File: src/rtl/dpd_train_ctrl.sv
// DPD training sequencer: generator start, loop-delay wait, feedback capture window,
// estimator handshake, repeated per iteration. Optional ack timeout: DPD_TRAIN_TIMEOUT_EN.
module dpd_train_ctrl #(
    parameter int SIG_LEN = 1024,
    parameter int GEN_LAT = 4,
    parameter int DLY_W   = 8,
    parameter int ITER_W  = 4,
    parameter int TO_CYC  = 65535
) (
    input  logic                       clk,
    input  logic                       reset,
    input  logic                       go,
    input  logic                       abort,
    input  logic [ITER_W-1:0]          iter_num,
    input  logic [DLY_W-1:0]           loop_delay,
    output logic                       tx_start,
    output logic                       cap_en,
    output logic [$clog2(SIG_LEN)-1:0] cap_addr,
    output logic                       est_req,
    input  logic                       est_ack,
    output logic [ITER_W-1:0]          iter_cnt,
    output logic                       busy,
    output logic                       done,
    output logic                       err
);

    localparam int AW = $clog2(SIG_LEN);
    localparam int CW = DLY_W + 1;

    typedef enum logic [2:0] {
        S_IDLE  = 3'd0,
        S_START = 3'd1,
        S_WAIT  = 3'd2,
        S_CAPT  = 3'd3,
        S_EST   = 3'd4,
        S_DONE  = 3'd5
    } state_t;

    state_t            state_r;
    state_t            state_nx;
    logic [CW-1:0]     wait_r;
    logic [CW-1:0]     wait_nx;
    logic [AW-1:0]     cap_addr_r;
    logic [AW-1:0]     cap_addr_nx;
    logic [ITER_W-1:0] iter_cnt_r;
    logic [ITER_W-1:0] iter_cnt_nx;
    logic [ITER_W-1:0] iter_lat_r;
    logic [DLY_W-1:0]  dly_lat_r;
    logic              tx_start_r;
    logic              cap_en_r;
    logic              est_req_r;
    logic              busy_r;
    logic              done_r;
    logic              go_acc_s;
    logic [CW-1:0]     lat_sum_s;
    logic [ITER_W-1:0] iter_last_s;

`ifdef DPD_TRAIN_TIMEOUT_EN
    localparam logic [15:0] TO_LAST = 16'(TO_CYC - 1);
    logic [15:0] to_r;
    logic        to_fire_s;
    logic        err_r;
`endif

    assign go_acc_s    = (state_r == S_IDLE) && go;
    assign lat_sum_s   = CW'(GEN_LAT) + {1'b0, dly_lat_r};
    // A zero iteration count runs a single iteration.
    assign iter_last_s = (iter_lat_r == {ITER_W{1'b0}}) ? {ITER_W{1'b0}} : (iter_lat_r - {{(ITER_W-1){1'b0}}, 1'b1});

    // Next-state and next-counter logic; abort overrides everything outside IDLE.
    always_comb begin
        state_nx    = state_r;
        wait_nx     = wait_r;
        cap_addr_nx = {AW{1'b0}};
        iter_cnt_nx = iter_cnt_r;
`ifdef DPD_TRAIN_TIMEOUT_EN
        to_fire_s   = 1'b0;
`endif
        case (state_r)
            S_IDLE: begin
                if (go) begin
                    state_nx = S_START;
                end else begin
                    state_nx = S_IDLE;
                end
            end
            S_START: begin
                wait_nx = lat_sum_s - CW'(1);
                if (lat_sum_s <= CW'(1)) begin
                    state_nx = S_CAPT;
                end else begin
                    state_nx = S_WAIT;
                end
            end
            S_WAIT: begin
                wait_nx = wait_r - CW'(1);
                if (wait_r <= CW'(1)) begin
                    state_nx = S_CAPT;
                end else begin
                    state_nx = S_WAIT;
                end
            end
            S_CAPT: begin
                if (cap_addr_r == AW'(SIG_LEN - 1)) begin
                    state_nx = S_EST;
                end else begin
                    cap_addr_nx = cap_addr_r + AW'(1);
                    state_nx    = S_CAPT;
                end
            end
            S_EST: begin
                if (est_ack) begin
                    if (iter_cnt_r == iter_last_s) begin
                        state_nx = S_DONE;
                    end else begin
                        iter_cnt_nx = iter_cnt_r + ITER_W'(1);
                        state_nx    = S_START;
                    end
                end
`ifdef DPD_TRAIN_TIMEOUT_EN
                else if (to_r == TO_LAST) begin
                    to_fire_s = 1'b1;
                    state_nx  = S_IDLE;
                end
`endif
                else begin
                    state_nx = S_EST;
                end
            end
            S_DONE: begin
                state_nx = S_IDLE;
            end
            default: begin
                state_nx = S_IDLE;
            end
        endcase

        if (abort && (state_r != S_IDLE)) begin
            state_nx    = S_IDLE;
            wait_nx     = {CW{1'b0}};
            cap_addr_nx = {AW{1'b0}};
`ifdef DPD_TRAIN_TIMEOUT_EN
            to_fire_s   = 1'b0;
`endif
        end else begin
            state_nx = state_nx;
        end

        if ((state_nx == S_IDLE) || (state_nx == S_DONE)) begin
            iter_cnt_nx = {ITER_W{1'b0}};
        end else begin
            iter_cnt_nx = iter_cnt_nx;
        end
    end

    // State, counters, run parameters and registered outputs decoded from next state.
    always_ff @(posedge clk) begin
        if (reset) begin
            state_r    <= S_IDLE;
            wait_r     <= {CW{1'b0}};
            cap_addr_r <= {AW{1'b0}};
            iter_cnt_r <= {ITER_W{1'b0}};
            iter_lat_r <= {ITER_W{1'b0}};
            dly_lat_r  <= {DLY_W{1'b0}};
            tx_start_r <= 1'b0;
            cap_en_r   <= 1'b0;
            est_req_r  <= 1'b0;
            busy_r     <= 1'b0;
            done_r     <= 1'b0;
        end else begin
            state_r    <= state_nx;
            wait_r     <= wait_nx;
            cap_addr_r <= cap_addr_nx;
            iter_cnt_r <= iter_cnt_nx;
            iter_lat_r <= go_acc_s ? iter_num : iter_lat_r;
            dly_lat_r  <= go_acc_s ? loop_delay : dly_lat_r;
            tx_start_r <= (state_nx == S_START);
            cap_en_r   <= (state_nx == S_CAPT);
            est_req_r  <= (state_nx == S_EST);
            busy_r     <= (state_nx != S_IDLE);
            done_r     <= (state_nx == S_DONE);
        end
    end

`ifdef DPD_TRAIN_TIMEOUT_EN
    // Estimator timeout counter and sticky error, cleared by the next accepted go.
    always_ff @(posedge clk) begin
        if (reset) begin
            to_r  <= 16'd0;
            err_r <= 1'b0;
        end else begin
            to_r <= ((state_r == S_EST) && (state_nx == S_EST)) ? (to_r + 16'd1) : 16'd0;
            if (go_acc_s) begin
                err_r <= 1'b0;
            end else if (to_fire_s) begin
                err_r <= 1'b1;
            end else begin
                err_r <= err_r;
            end
        end
    end
    assign err = err_r;
`else
    assign err = 1'b0;
`endif

    assign tx_start = tx_start_r;
    assign cap_en   = cap_en_r;
    assign cap_addr = cap_addr_r;
    assign est_req  = est_req_r;
    assign iter_cnt = iter_cnt_r;
    assign busy     = busy_r;
    assign done     = done_r;

endmodule

File: config.mk
export PLATFORM = asap7
export DESIGN_NAME = dpd_train_ctrl
export DESIGN_NICKNAME = d
export VERILOG_FILES = /design/src/rtl/dpd_train_ctrl.sv
export SDC_FILE = /design/constraint.sdc
export NUM_CORES = 1
export LEC_CHECK = 0
export BUFFER_PORTS_ARGS = -buffer_cell BUFx2_ASAP7_75t_R
export CORE_MARGIN = 1.5
export CORE_UTILIZATION = 34
export CORNER = WC
export DETAILED_ROUTE_END_ITERATION = 8
export PLACE_DENSITY_LB_ADDON = 0.15
export SLEW_MARGIN = 20
export SYNTH_ARGS = -nofsm -noshare
export SYNTH_HDL_FRONTEND = slang
export SYNTH_SLANG_ARGS = --single-unit
File: constraint.sdc
# times in ps, capacitances in fF
create_clock -name clk -period 640 [get_ports clk]
set_input_delay 128 -clock clk [delete_from_list [all_inputs] [get_ports clk]]
set_output_delay 128 -clock clk [all_outputs]
set_load 2 [all_outputs]
Word-level counts from Yosys, hierarchy flattened
Cells that the tools add are included.

Register bits after elaboration: 43. Output and inout port bits: 20. Word-level logic and storage cells: 54.

Add/sub/neg operators: 6. Order comparisons: 2. Eq/ne operators: 10. Multiplexer cells: 10. Bitwise logic cells: 2. Reduce and logical (&&, ||, !) cells: 13.

Operators with widths (count): $le A9 B1 Y1 const B (2); $pmux W9 S2 (1); $sub A9 B1 Y9 const B (2); $pmux W3 S5 (1); $mux W3 (4); $add A10 B1 Y10 const B (1); $eq A10 B10 Y1 const B (1); $add A3 B8 Y9 const A (1); $eq A3 B2 Y1 const B (3); $eq A3 B3 Y1 const B (3); $eq A3 B1 Y1 const B (2); $logic_not A3 Y1 (2); $reduce_bool A3 Y1 (2); $add A4 B1 Y4 const B (1); $eq A4 B4 Y1 (1); $logic_not A4 Y1 (1); $mux W4 (1); $reduce_or A2 Y1 (2); $reduce_or A4 Y1 (1); $sub A4 B1 Y4 const B (1); $mux W1 (3); $reduce_and A3 Y1 (1); $logic_and A1 B1 Y1 (2); $not A1 Y1 (2); other kinds (2) (2).

Depth between registers and ports, before layout
Gate-level depths: netlist of the first run.

Depth after elaboration: 10. Gate-level depth with buffers: 7.

Worst setup path after synthesis of the first run
OpenSTA, ideal clock, no wires.

Kind: register -> register. From: register cap_addr_r[3] (netlist: cap_addr[3]). To: register est_req_r (netlist: est_req). Setup time: 30.0 ps. Arrival: 482.0 ps. Setup slack: 128.0 ps. Stages on the path, launching flop included: 7. Clock period less this slack: 512.0 ps. Path through: DFFHQNx1 -> OR5x2 -> OR5x2 -> OR5x1 -> OA21x2 -> NAND2x2 -> AND5x2.

Word-level cells in the longest chain between the ends: 5.

RTL lines: from (decl) (line 43) `logic [AW-1:0] cap_addr_r;`; from (signal assigned) (line 161) `cap_addr_r <= {AW{1'b0}};`; from (signal assigned) (line 173) `cap_addr_r <= cap_addr_nx;`; $eq A10 B10 Y1 (line 104) `if (cap_addr_r == AW'(SIG_LEN - 1)) begin`; $mux W3 (line 104); $pmux W3 S5 (line 79) `case (state_r)`; $mux W3 (line 138) `if (abort && (state_r != S_IDLE)) begin`; $eq A3 B3 Y1 (line 179) `est_req_r <= (state_nx == S_EST);`; to (signal assigned) (line 179); to (decl) (line 51) `logic est_req_r;`.

Every way passes these cells. A chain may end at the register's enable or synchronous reset.

Worst setup path after layout of the first run
Ends and elaborated chain as after synthesis.

==> metrics.log, run 1 <==
INFO  metric status = complete, no violations
INFO  metric grt.total_usage = 4.303%
INFO  metric globalRoute.totalOverflow = 0
INFO  metric setup_viol = 0
INFO  metric core_box_area = 102.0 µm²
INFO  metric firstDrtPassIters = 3
INFO  metric top_level_ports = 37
INFO  metric design_area = 39.85 µm²
INFO  metric first_global_vias = 2225
INFO  metric grt_max_degree = 20
INFO  metric syn_to_final_growth = 12.15%
INFO  metric hold_violations = 0
INFO  metric ctsHtreeMaxLevel = 2
INFO  metric reg2reg_from = cap_addr[3]
INFO  metric post_synth_num_cell_types = 33
INFO  metric fillers = 524
INFO  metric die_x = 13.22 µm
INFO  metric cap_violations = 0
INFO  metric routedLengthm2 = 287 µm
INFO  metric post-route-period-util = 85.43%
INFO  metric timing.critical_path.to = est_req
INFO  metric synthesis.area = 35.53 µm²
INFO  metric numCtsBuffers = 5
INFO  metric fin_worst_hold_slack = 80.20 ps
INFO  metric fp-row-count = 37
INFO  metric total_of_hold_buffers_inserted_after_clock_tree_synthesis = 0
INFO  metric critPathCaptureType = register
INFO  metric dr_wl_m3 = 262 µm
INFO  metric slew_headroom = 29.81%
INFO  metric design.final.nets = 325
INFO  metric maxSlewViolCount = 0
INFO  metric hpwl = 470.7 µm
INFO  metric leakagePower = 491.6 nW
INFO  metric fin_ws = 93.23 ps
INFO  metric grt_first_pass_wirelength = 1.025 mm
INFO  metric vdd.ir_drop.worst = 0.002087 V
INFO  metric reg2reg_setup_slack = 93 ps
INFO  metric rsz0062_at_grt = no
INFO  metric postCtsSetupBuffers = 0
INFO  metric synth_ff_type = DFFHQNx1
INFO  metric synth.most_common_cell = DFFHQNx1
INFO  metric netlist_top_cells_area = DFFHQNx1 (35%), AO21x1 (6.4%), NAND2x1 (6.2%), OA211x2 (5.6%), BUFx2 (5.1%)
INFO  metric critPathLaunchType = register
INFO  metric synth_compound_area_share = 25.03%
INFO  metric synthesis.nets = 307
INFO  metric finalClockSkew = 11.69 ps
INFO  metric crit_path_max_fanout = 5
INFO  metric min_path_type = input pin to register
INFO  metric crit_arrival = 608 ps
INFO  metric fp.dieH = 13.22 µm
INFO  metric tritoncts = built
INFO  metric critPathRequiredTime = 702 ps
INFO  metric detailroute.via_count = 2413
INFO  metric route.detailed.vias_per_inst = 6.300
INFO  metric placed_area = 38.49 µm²
INFO  metric r2r.worst_path.cells = 6
INFO  metric seq_area_frac_synth = 35.29%
INFO  metric worstSetupStartpoint = cap_addr[3]
INFO  metric synth_warnings = 1
INFO  metric die_area = 174.8 µm²
INFO  metric drive_above_1_share = 35.92%
INFO  metric routed_wirelength = 614 µm
INFO  metric gp_congestion = 0.5061
INFO  metric critPathKind = register to register
INFO  metric async_flop_share = 0%
INFO  metric route.m4.wl = 49 µm
INFO  metric cts_resized = 0
INFO  metric postSynthRegisterBits = 43
INFO  metric tns = 0 ps
INFO  metric max_clock_buf_depth = 2
INFO  metric synth.cells.most_frequent = DFFHQNx1 (43), INVx1 (36), AO21x1 (26), BUFx2 (25), NAND2x1 (25)
INFO  metric post_synthesis_simple_gate_area_fraction = 25.48%
INFO  metric pre_cts_slack = 109.6 ps
INFO  metric fmax = 1.829 GHz
INFO  metric diodes = 0
INFO  metric synth-xor-area-share = 4.514%
INFO  metric ctsRootBufferMaster = BUFx2
INFO  metric initial_core_util = 34.85%
INFO  metric mean_area_per_synthesized_cell = 0.1225 µm²
INFO  metric post_drt_wl_per_cell = 1.603 µm
INFO  metric timing.final.crit_period = 546.8 ps
INFO  metric cts.sinks = 43
INFO  metric drt_iter0_markers = 50
INFO  metric clk_transition_reported_paths = 73 ps
INFO  metric synth_comb_area_leader = simple AND/OR/NAND/NOR gates
INFO  metric postSynthCellCount = 290
INFO  metric power_per_cell_area = 6995 nW/µm²
INFO  metric drc_errors = 0
INFO  metric synth_largest_area_cell = DFFHQNx1
INFO  metric synth_largest_type_area_fraction = 35.29%
INFO  metric adder_and_majority_gate_portion_of_the_synthesized_area = 0%
INFO  metric clock_latency = 87 ps
INFO  metric port_buffers = 35
INFO  metric worst_pin_slew = 224.6 ps
INFO  metric detail-route-antenna-nets = 0
INFO  metric r2r-end = est_req
==> cells in the final DEF (no fill, tap or decap) <==
cell type  Yosys  layout
OA21x2         7       7
NAND2x1       25      25
XOR2x2         4       4
NOR2x1         7       7
AND3x1        20      20
BUFx2         25      41
OAI21x1        9       9
BUFx24         0       2
OA22x2         1       1
OR4x2          1       1
TIELOx1        1       1
OR3x1          6       6
AOI221x1       2       2
OA31x2         2       2
INVx1         36      36
AO22x1         1       1
OR5x2          2       2
OR4x1          3       3
XNOR2x2        6       6
OR2x2          5       5
AOI21x1        4       4
OR5x1          1       1
AND4x1         6       6
AND5x2         1       1
OA211x2       17      17
AO31x2         1       1
INVx6          0       1
AOI22x1        1       1
AO221x1        3       3
AO21x1        26      26
OR2x4          1       1
AND2x2        18      18
NAND2x2        1       1
AO32x1         4       4
DFFHQNx1      43      43
==> sequential cells by signal (all words and copies together), names as in the netlist <==
register and flops:
cap_en 1, tx_start 1, dly_lat_r 8, done 1, est_req 1, busy 1, iter_cnt 4, wait_r 9
iter_lat_r 4, cap_addr 10, state_r 3
==> kinds of logic (layout without fill, tap and decap cells) <==
| family | after synthesis | after routing |
|---|---|---|
| buf+inv | 61 | 80 |
| simple gates | 97 | 97 |
| flops | 43 | 43 |
| compound gates | 78 | 78 |
| other cells | 1 | 1 |
| xor+xnor | 10 | 10 |
==> report_power, final <==
part | internal [mW] | leakage, nW | switching, mW | total, mW
Combinational | 0.0619 | 351 | 0.0621 | 0.124
Sequential | 0.0849 | 114 | 0.0147 | 0.0997
Clock | 0.0319 | 26.6 | 0.0228 | 0.0547
Total | 0.179 | 492 | 0.0996 | 0.279
==> critical path: stages, from the launching register on <==
cell	delay [ps]
DFFHQNx1	110
OR5x2	105
OR5x2	103
OR5x1	78
OA21x2	36
NAND2x2	25
AND5x2	63
==> how the worst min path moves through the flow <==
stage,endpoint,depth (start not counted),start
2_1_floorplan,cap_addr[8],2,cap_addr[8]
3_3_place_gp,cap_addr[4],2,cap_addr[4]
3_5_place_dp,cap_addr[8],2,cap_addr[8]
4_1_cts,dly_lat_r[3],2,loop_delay[3]
5_1_grt,dly_lat_r[1],2,loop_delay[1]
6_report,dly_lat_r[2],2,loop_delay[2]
==> area by class of cell <==
cell class,count,area (µm²),area share (%)
multi-input cells,185,19.55,49.07
flip-flops and latches,43,12.54,31.47
repair buffers,36,2.624,6.586
well taps,74,2.158,5.415
inverters,36,1.575,3.952
clock buffers,7,1.239,3.110
clock inverters,1,0.1166,0.2927
tie cells,1,0.04374,0.1098
==> per-layer routing <==
layer | track usage (%) | vias up | part of all wire (%)
M4 | 1.971 | 14 | 8.0
M7 | 0 | - | 0
M5 | 1.128 | 0 | 2.4
M2 | 10.54 | 1288 | 47
M1 | - | 1019 | -
M3 | 7.523 | 92 | 43
M6 | 0 | 0 | 0
==> stage by stage <==
step | utilization [%] | power, mW | std cells
final | 39.08 | 0.2787 | 383
after global routing | 39.08 | 0.2905 | 383
after floorplan | - | 0.2216 | 290
after global placement | 37.75 | 0.2272 | 375
after detailed placement | 37.75 | 0.2269 | 375
after CTS | 39.08 | 0.2799 | 383
Power figures use the tool's default switching activity.
==> run 2, diff against run 1 <==
--- a/config.mk
+++ b/config.mk
@@ -11,6 +11,7 @@
 export CORNER = WC
 export DETAILED_ROUTE_END_ITERATION = 8
 export PLACE_DENSITY_LB_ADDON = 0.15
+export REMOVE_ABC_BUFFERS = 1
 export SLEW_MARGIN = 20
 export SYNTH_ARGS = -nofsm -noshare
 export SYNTH_HDL_FRONTEND = slang
==> metrics.log, run 2 (same netlist as run 1, synthesis figures left out) <==
INFO  metric pre_cts_slack = 112.2 ps (was 109.6 ps)
INFO  metric r2r-end = est_req (unchanged)
INFO  metric timing.critical_path.to = est_req (unchanged)
INFO  metric hold_violations = 0 (unchanged)
INFO  metric clk_transition_reported_paths = 67 ps (was 73 ps)
INFO  metric grt.total_usage = 4.402% (was 4.303%)
INFO  metric design.final.nets = 324 (was 325)
INFO  metric crit_top_cell = OR5x2 (unchanged)
INFO  metric critPathCaptureType = register (unchanged)
INFO  metric fp-row-count = 37 (unchanged)
INFO  metric hpwl = 474.1 µm (was 470.7 µm)
INFO  metric reg2reg_from = cap_addr[3] (unchanged)
INFO  metric gp_congestion = 0.5166 (was 0.5061)
INFO  metric top_level_ports = 37 (unchanged)
INFO  metric grt_max_degree = 20 (unchanged)
INFO  metric finish.utilization = 38.41% (was 39.08%)
INFO  metric regArea = 12.54 µm² (unchanged)
INFO  metric critPathLaunchType = register (unchanged)
INFO  metric multiInputGateArea = 19.55 µm² (unchanged)
INFO  metric die_x = 13.22 µm (unchanged)
INFO  metric critPathKind = register to register (unchanged)
INFO  metric timing.final.crit_period = 543.7 ps (was 546.8 ps)
INFO  metric drc_errors = 0 (unchanged)
INFO  metric worst_pin_slew = 226.1 ps (was 224.6 ps)
INFO  metric finalClockSkew = 9.321 ps (was 11.69 ps)
INFO  metric initial_core_util = 34.85% (unchanged)
INFO  metric vdd.ir_drop.worst = 0.001525 V (was 0.002087 V)
INFO  metric fmax = 1.839 GHz (was 1.829 GHz)
INFO  metric tritoncts = built (unchanged)
INFO  metric placed_area = 38.42 µm² (was 38.49 µm²)
INFO  metric globalRoute.totalOverflow = 0 (unchanged)
INFO  metric critical-path-max-stage-delay = 108 ps (was 110 ps)
INFO  metric fillers = 526 (was 524)
INFO  metric rsz0062_at_grt = no (unchanged)
INFO  metric leakagePower = 475.8 nW (was 491.6 nW)
INFO  metric drive_above_1_share = 35.71% (was 35.92%)
INFO  metric max_clock_buf_depth = 2 (unchanged)
INFO  metric reg2reg_setup_slack = 96 ps (was 93 ps)
INFO  metric post-route-period-util = 84.96% (was 85.43%)
INFO  metric syn_to_final_growth = 10.22% (was 12.15%)
INFO  metric setup_viol = 0 (unchanged)
INFO  metric crit_path_max_fanout = 5 (unchanged)
INFO  metric post_drt_wl_per_cell = 1.623 µm (was 1.603 µm)
INFO  metric numCtsBuffers = 5 (unchanged)
INFO  metric routedLengthm2 = 293 µm (was 287 µm)
INFO  metric cts.sinks = 43 (unchanged)
INFO  metric postCtsSetupBuffers = 0 (unchanged)
INFO  metric grt_first_pass_wirelength = 1.036 mm (was 1.025 mm)
INFO  metric port_buffers = 35 (unchanged)
INFO  metric detailroute.via_count = 2393 (was 2413)
INFO  metric clock_latency = 85 ps (was 87 ps)
INFO  metric core_box_area = 102.0 µm² (unchanged)
INFO  metric largest_reg_flops = 10 (unchanged)
INFO  metric die_area = 174.8 µm² (unchanged)
INFO  metric cts_resized = 0 (unchanged)
INFO  metric r2r.worst_path.cells = 6 (unchanged)
INFO  metric firstDrtPassIters = 3 (unchanged)
INFO  metric total_of_hold_buffers_inserted_after_clock_tree_synthesis = 0 (unchanged)
INFO  metric slew_headroom = 29.34% (was 29.81%)
INFO  metric critical_path.cell_chain = OR5x2 > OR5x2 > OR5x1 > OA21x2 > NAND2x2 > AND5x2 (unchanged)
INFO  metric tns = 0 ps (unchanged)
INFO  metric ctsRootBufferMaster = BUFx2 (unchanged)
INFO  metric routed_wirelength = 620 µm (was 614 µm)
INFO  metric min_path_type = input pin to register (unchanged)
INFO  metric first_global_vias = 2210 (was 2225)
INFO  metric design_area = 39.16 µm² (was 39.85 µm²)
INFO  metric slowest_cp_cell = DFFHQNx1 (unchanged)
INFO  metric ctsHtreeMaxLevel = 2 (unchanged)
INFO  metric fp.dieH = 13.22 µm (unchanged)
INFO  metric detail-route-antenna-nets = 0 (unchanged)
INFO  metric route.detailed.vias_per_inst = 6.264 (was 6.300)
INFO  metric maxSlewViolCount = 0 (unchanged)
INFO  metric cap_violations = 0 (unchanged)
INFO  metric layout.cells.most_common_list = DFFHQNx1 (43), BUFx2 (40), INVx1 (36), AO21x1 (26), NAND2x1 (25) (was DFFHQNx1 (43), BUFx2 (41), INVx1 (36), AO21x1 (26), NAND2x1 (25))
INFO  metric crit_arrival = 605 ps (was 608 ps)
INFO  metric critPathRequiredTime = 701 ps (was 702 ps)
INFO  metric diodes = 0 (unchanged)
INFO  metric drt_iter0_markers = 48 (was 50)
INFO  metric power_per_cell_area = 6597 nW/µm² (was 6995 nW/µm²)
INFO  metric dr_wl_m3 = 266 µm (was 262 µm)
INFO  metric worstSetupStartpoint = cap_addr[3] (unchanged)
INFO  metric mostFrequentLayoutCell = DFFHQNx1 (unchanged)
INFO  metric fin_worst_hold_slack = 81.03 ps (was 80.20 ps)
INFO  metric status = complete, no violations (unchanged)
INFO  metric route.m4.wl = 44 µm (was 49 µm)
INFO  metric fin_ws = 96.28 ps (was 93.23 ps)
==> run 2: worst min-delay path by stage <==
| stage | cells after the start | end | startpoint | slack (ps) |
|---|---|---|---|---|
| finish | 2 | dly_lat_r[2] | loop_delay[2] | 81 |
| global route | 2 | iter_lat_r[0] | iter_num[0] | 73 |
| CTS | 2 | dly_lat_r[2] | loop_delay[2] | 78 |
| detailed placement | 2 | cap_addr[8] | cap_addr[8] | 103 |
| global placement | 2 | cap_addr[4] | cap_addr[4] | 103 |
| floorplan | 2 | cap_addr[8] | cap_addr[8] | 99 |
==> run 2: routing by layer <==
layer | GRT usage [%] | part of all wire [%]
M2 | 10.70 | 47
M6 | 0 | 0
M3 | 7.660 | 43
M4 | 1.949 | 7.1
M5 | 1.358 | 2.6
M7 | 0 | 0
==> run 2: where the power goes <==
| part | switching (mW) | internal (mW) |
|---|---|---|
| Sequential | 0.0144 | 0.0848 |
| Clock | 0.0216 | 0.0129 |
| Combinational | 0.0624 | 0.0617 |
==> run 2: area by class of cell <==
| cell class | instances | area share (%) |
|---|---|---|
| inverter | 36 | 4.021 |
| clock inverter | 2 | 0.4468 |
| timing repair buffer | 35 | 6.515 |
| tap | 74 | 5.510 |
| clock buffer | 6 | 1.452 |
| sequential | 43 | 32.02 |
| tie | 1 | 0.1117 |
| multi-input combinational | 185 | 49.93 |
==> run 2: stage by stage <==
stage / power, mW / std cells
after CTS: 0.2599 / 382
after floorplan: 0.2106 / 265
after global placement: 0.2270 / 374
after global routing: 0.2704 / 382
final: 0.2583 / 382
after detailed placement: 0.2268 / 374
==> run 2: critical path: cells and delay by family (launching register included) <==
kind	cells	cell delay, ps
AND/OR/NAND/NOR	5	374
flip-flops	1	108
AO/OA/AOI/OAI	1	36
==> run 3, diff against run 2 <==
==> constraint.sdc (replaced) <==
# times in ps, capacitances in fF
create_clock -name clk -period 440 [get_ports clk]
set_input_delay 88 -clock clk [delete_from_list [all_inputs] [get_ports clk]]
set_output_delay 88 -clock clk [all_outputs]
set_load 2 [all_outputs]
==> metrics.log, run 3 (same netlist as run 1, synthesis figures left out) <==
INFO  metric status = complete, but fails checks (was complete, no violations)
INFO  metric failed_checks = negative setup slack
INFO  metric die_area = 174.8 µm² (unchanged)
INFO  metric worst_pin_slew = 122.9 ps (was 226.1 ps)
INFO  metric hold-path-cell-count = 2 (unchanged)
INFO  metric grt_max_degree = 20 (unchanged)
INFO  metric reg2reg_from = cap_addr[0] (was cap_addr[3])
INFO  metric drt_iter0_markers = 68 (was 48)
INFO  metric timing.final.crit_period = 470.4 ps (was 543.7 ps)
INFO  metric rsz0062_at_grt = yes (was no)
INFO  metric critPathRequiredTime = 502 ps (was 701 ps)
INFO  metric routed_wirelength = 639 µm (was 620 µm)
INFO  metric route.detailed.vias_per_inst = 5.969 (was 6.264)
INFO  metric critPathKind = register to register (unchanged)
INFO  metric diodes = 0 (unchanged)
INFO  metric mostFrequentLayoutCell = BUFx2 (was DFFHQNx1)
INFO  metric intPower = 260.6 µW (was 159.4 µW)
INFO  metric critical-path-max-stage-delay = 92 ps (was 108 ps)
INFO  metric top_level_ports = 37 (unchanged)
INFO  metric post-place-cells = 405 (was 374)
INFO  metric critPathLaunchType = register (unchanged)
INFO  metric detail-route-antenna-nets = 0 (unchanged)
INFO  metric leakagePower = 543.5 nW (was 475.8 nW)
INFO  metric core_box_area = 102.0 µm² (unchanged)
INFO  metric vdd.ir_drop.worst = 0.002491 V (was 0.001525 V)
INFO  metric netSwitchingPower = 145.3 µW (was 98.46 µW)
INFO  metric power.share.combinational = 49.4% (was 48.2%)
INFO  metric numCtsBuffers = 5 (unchanged)
INFO  metric fp-row-count = 37 (unchanged)
INFO  metric drive_above_1_share = 42.73% (was 35.71%)
INFO  metric slowest_cp_cell = DFFHQNx1 (unchanged)
INFO  metric slew_headroom = 61.58% (was 29.34%)
INFO  metric critPathBufInv = 0 (unchanged)
INFO  metric first_global_vias = 2323 (was 2210)
INFO  metric cp_num_cells = 6 (unchanged)
INFO  metric clock_latency = 83 ps (was 85 ps)
INFO  metric ctsHtreeMaxLevel = 2 (unchanged)
INFO  metric globalRoute.totalOverflow = 0 (unchanged)
INFO  metric critical_path.cell_chain = OR5x2 > OR5x2 > OR5x1 > OA21x2 > NAND2x2 > AND5x2 (unchanged)
INFO  metric cap_violations = 0 (unchanged)
INFO  metric grt_first_pass_wirelength = 1.082 mm (was 1.036 mm)
INFO  metric largest_reg_flops = 10 (unchanged)
INFO  metric tritoncts = built (unchanged)
INFO  metric hold_violations = 0 (unchanged)
INFO  metric max_clock_buf_depth = 2 (unchanged)
INFO  metric critPathCaptureType = register (unchanged)
INFO  metric maxSlewViolCount = 0 (unchanged)
INFO  metric cts.sinks = 43 (unchanged)
INFO  metric power_per_cell_area = 9581 nW/µm² (was 6597 nW/µm²)
INFO  metric grt.total_usage = 4.638% (was 4.402%)
INFO  metric tns = -169.0 ps (was 0 ps)
INFO  metric min_path_type = input pin to register (unchanged)
INFO  metric hold_path.startpoint = loop_delay[6] (was loop_delay[2])
INFO  metric worstSetupStartpoint = cap_addr[0] (was cap_addr[3])
INFO  metric crit_path_max_fanout = 4 (was 5)
INFO  metric r2r.worst_path.cells = 6 (unchanged)
INFO  metric initial_core_util = 34.85% (unchanged)
INFO  metric post-route-period-util = 106.9% (was 84.96%)
INFO  metric port_buffers = 35 (unchanged)
INFO  metric fin_worst_hold_slack = 44.77 ps (was 81.03 ps)
INFO  metric die_x = 13.22 µm (unchanged)
INFO  metric crit_arrival = 532 ps (was 605 ps)
INFO  metric drc_errors = 0 (unchanged)
INFO  metric non_filler_cells_in_the_finished_layout = 418 (was 382)
INFO  metric fin_ws = -30.40 ps (was 96.28 ps)
INFO  metric gp_congestion = 0.5283 (was 0.5166)
INFO  metric design.final.nets = 360 (was 324)
INFO  metric clk_transition_reported_paths = 64 ps (was 67 ps)
INFO  metric detailroute.via_count = 2495 (was 2393)
INFO  metric power_frac_clock = 16.2% (was 13.4%)
INFO  metric finalClockSkew = 10.05 ps (was 9.321 ps)
INFO  metric crit_top_cell = OR5x2 (unchanged)
INFO  metric hpwl = 501.4 µm (was 474.1 µm)
INFO  metric fp.dieH = 13.22 µm (unchanged)
INFO  metric setup_viol = 14 (was 0)
INFO  metric fmax = 2.126 GHz (was 1.839 GHz)
INFO  metric post_drt_wl_per_cell = 1.529 µm (was 1.623 µm)
INFO  metric reg_power_share = 34.4% (was 38.5%)
INFO  metric switching_share = 35.75% (was 38.11%)
INFO  metric firstDrtPassIters = 2 (was 3)
INFO  metric cp_top_family = simple AND/OR/NAND/NOR gates (unchanged)
INFO  metric layout.cells.most_common_list = BUFx2 (69), DFFHQNx1 (43), INVx1 (36), AO21x1 (26), NAND2x1 (25) (was DFFHQNx1 (43), BUFx2 (40), INVx1 (36), AO21x1 (26), NAND2x1 (25))
INFO  metric ctsRootBufferMaster = BUFx2 (unchanged)
INFO  metric syn_to_final_growth = 19.37% (was 10.22%)
-- run 3: worst paths after layout --
path / slack [ps] / endpoint
max reg2reg: -30 / est_req
min reg2reg: 103 / cap_addr[8]
max: -30 / est_req
min: 45 / dly_lat_r[6]
-- run 3: power groups by stage --
stage	sequential (mW)	combinational [mW]	clock, mW
after global placement	0.144	0.199	0
after floorplan	0.146	0.160	0
after detailed placement	0.144	0.199	0
after CTS	0.140	0.202	0.0668
after global routing	0.142	0.213	0.0706
final	0.140	0.201	0.0656
-- run 3: metal layers --
metal	track usage, %	wire (µm)	vias to the layer above
M2	11.18	297	1309
M5	1.358	17	0
M7	0	0	-
M1	-	-	1090
M3	8.154	275	78
M4	2.128	49	18
M6	0	0	0
-- run 3: timing repair --
item	in CTS	in global routing
gates cloned	1	0
hold buffers	0	0
setup buffers	3	1
gates resized for setup	3	1
pin swaps	8	1
endpoints found under the setup margin	21	21
-- run 3: through the flow --
step / worst slack (ps) / instance area [µm²] / total power, mW / util [%]
after CTS: -35.05 / 42.31 / 0.4087 / 41.50
final: -30.40 / 42.41 / 0.4064 / 41.60
after global placement: -39.70 / 40.72 / 0.3429 / 39.94
after global routing: -46.78 / 42.41 / 0.4250 / 41.60
after detailed placement: -43.93 / 40.72 / 0.3435 / 39.94
after floorplan: -71.98 / 33.71 / 0.3061 / -
-- run 3: final cells by class --
type	instances	area [µm²]
tie cells	1	0.04374
inverters	36	1.575
repair buffers	70	5.263
well taps	74	2.158
fillers	551	59.54
multi-input cells	186	19.76
flip-flops and latches	43	12.54
clock buffers	8	1.079
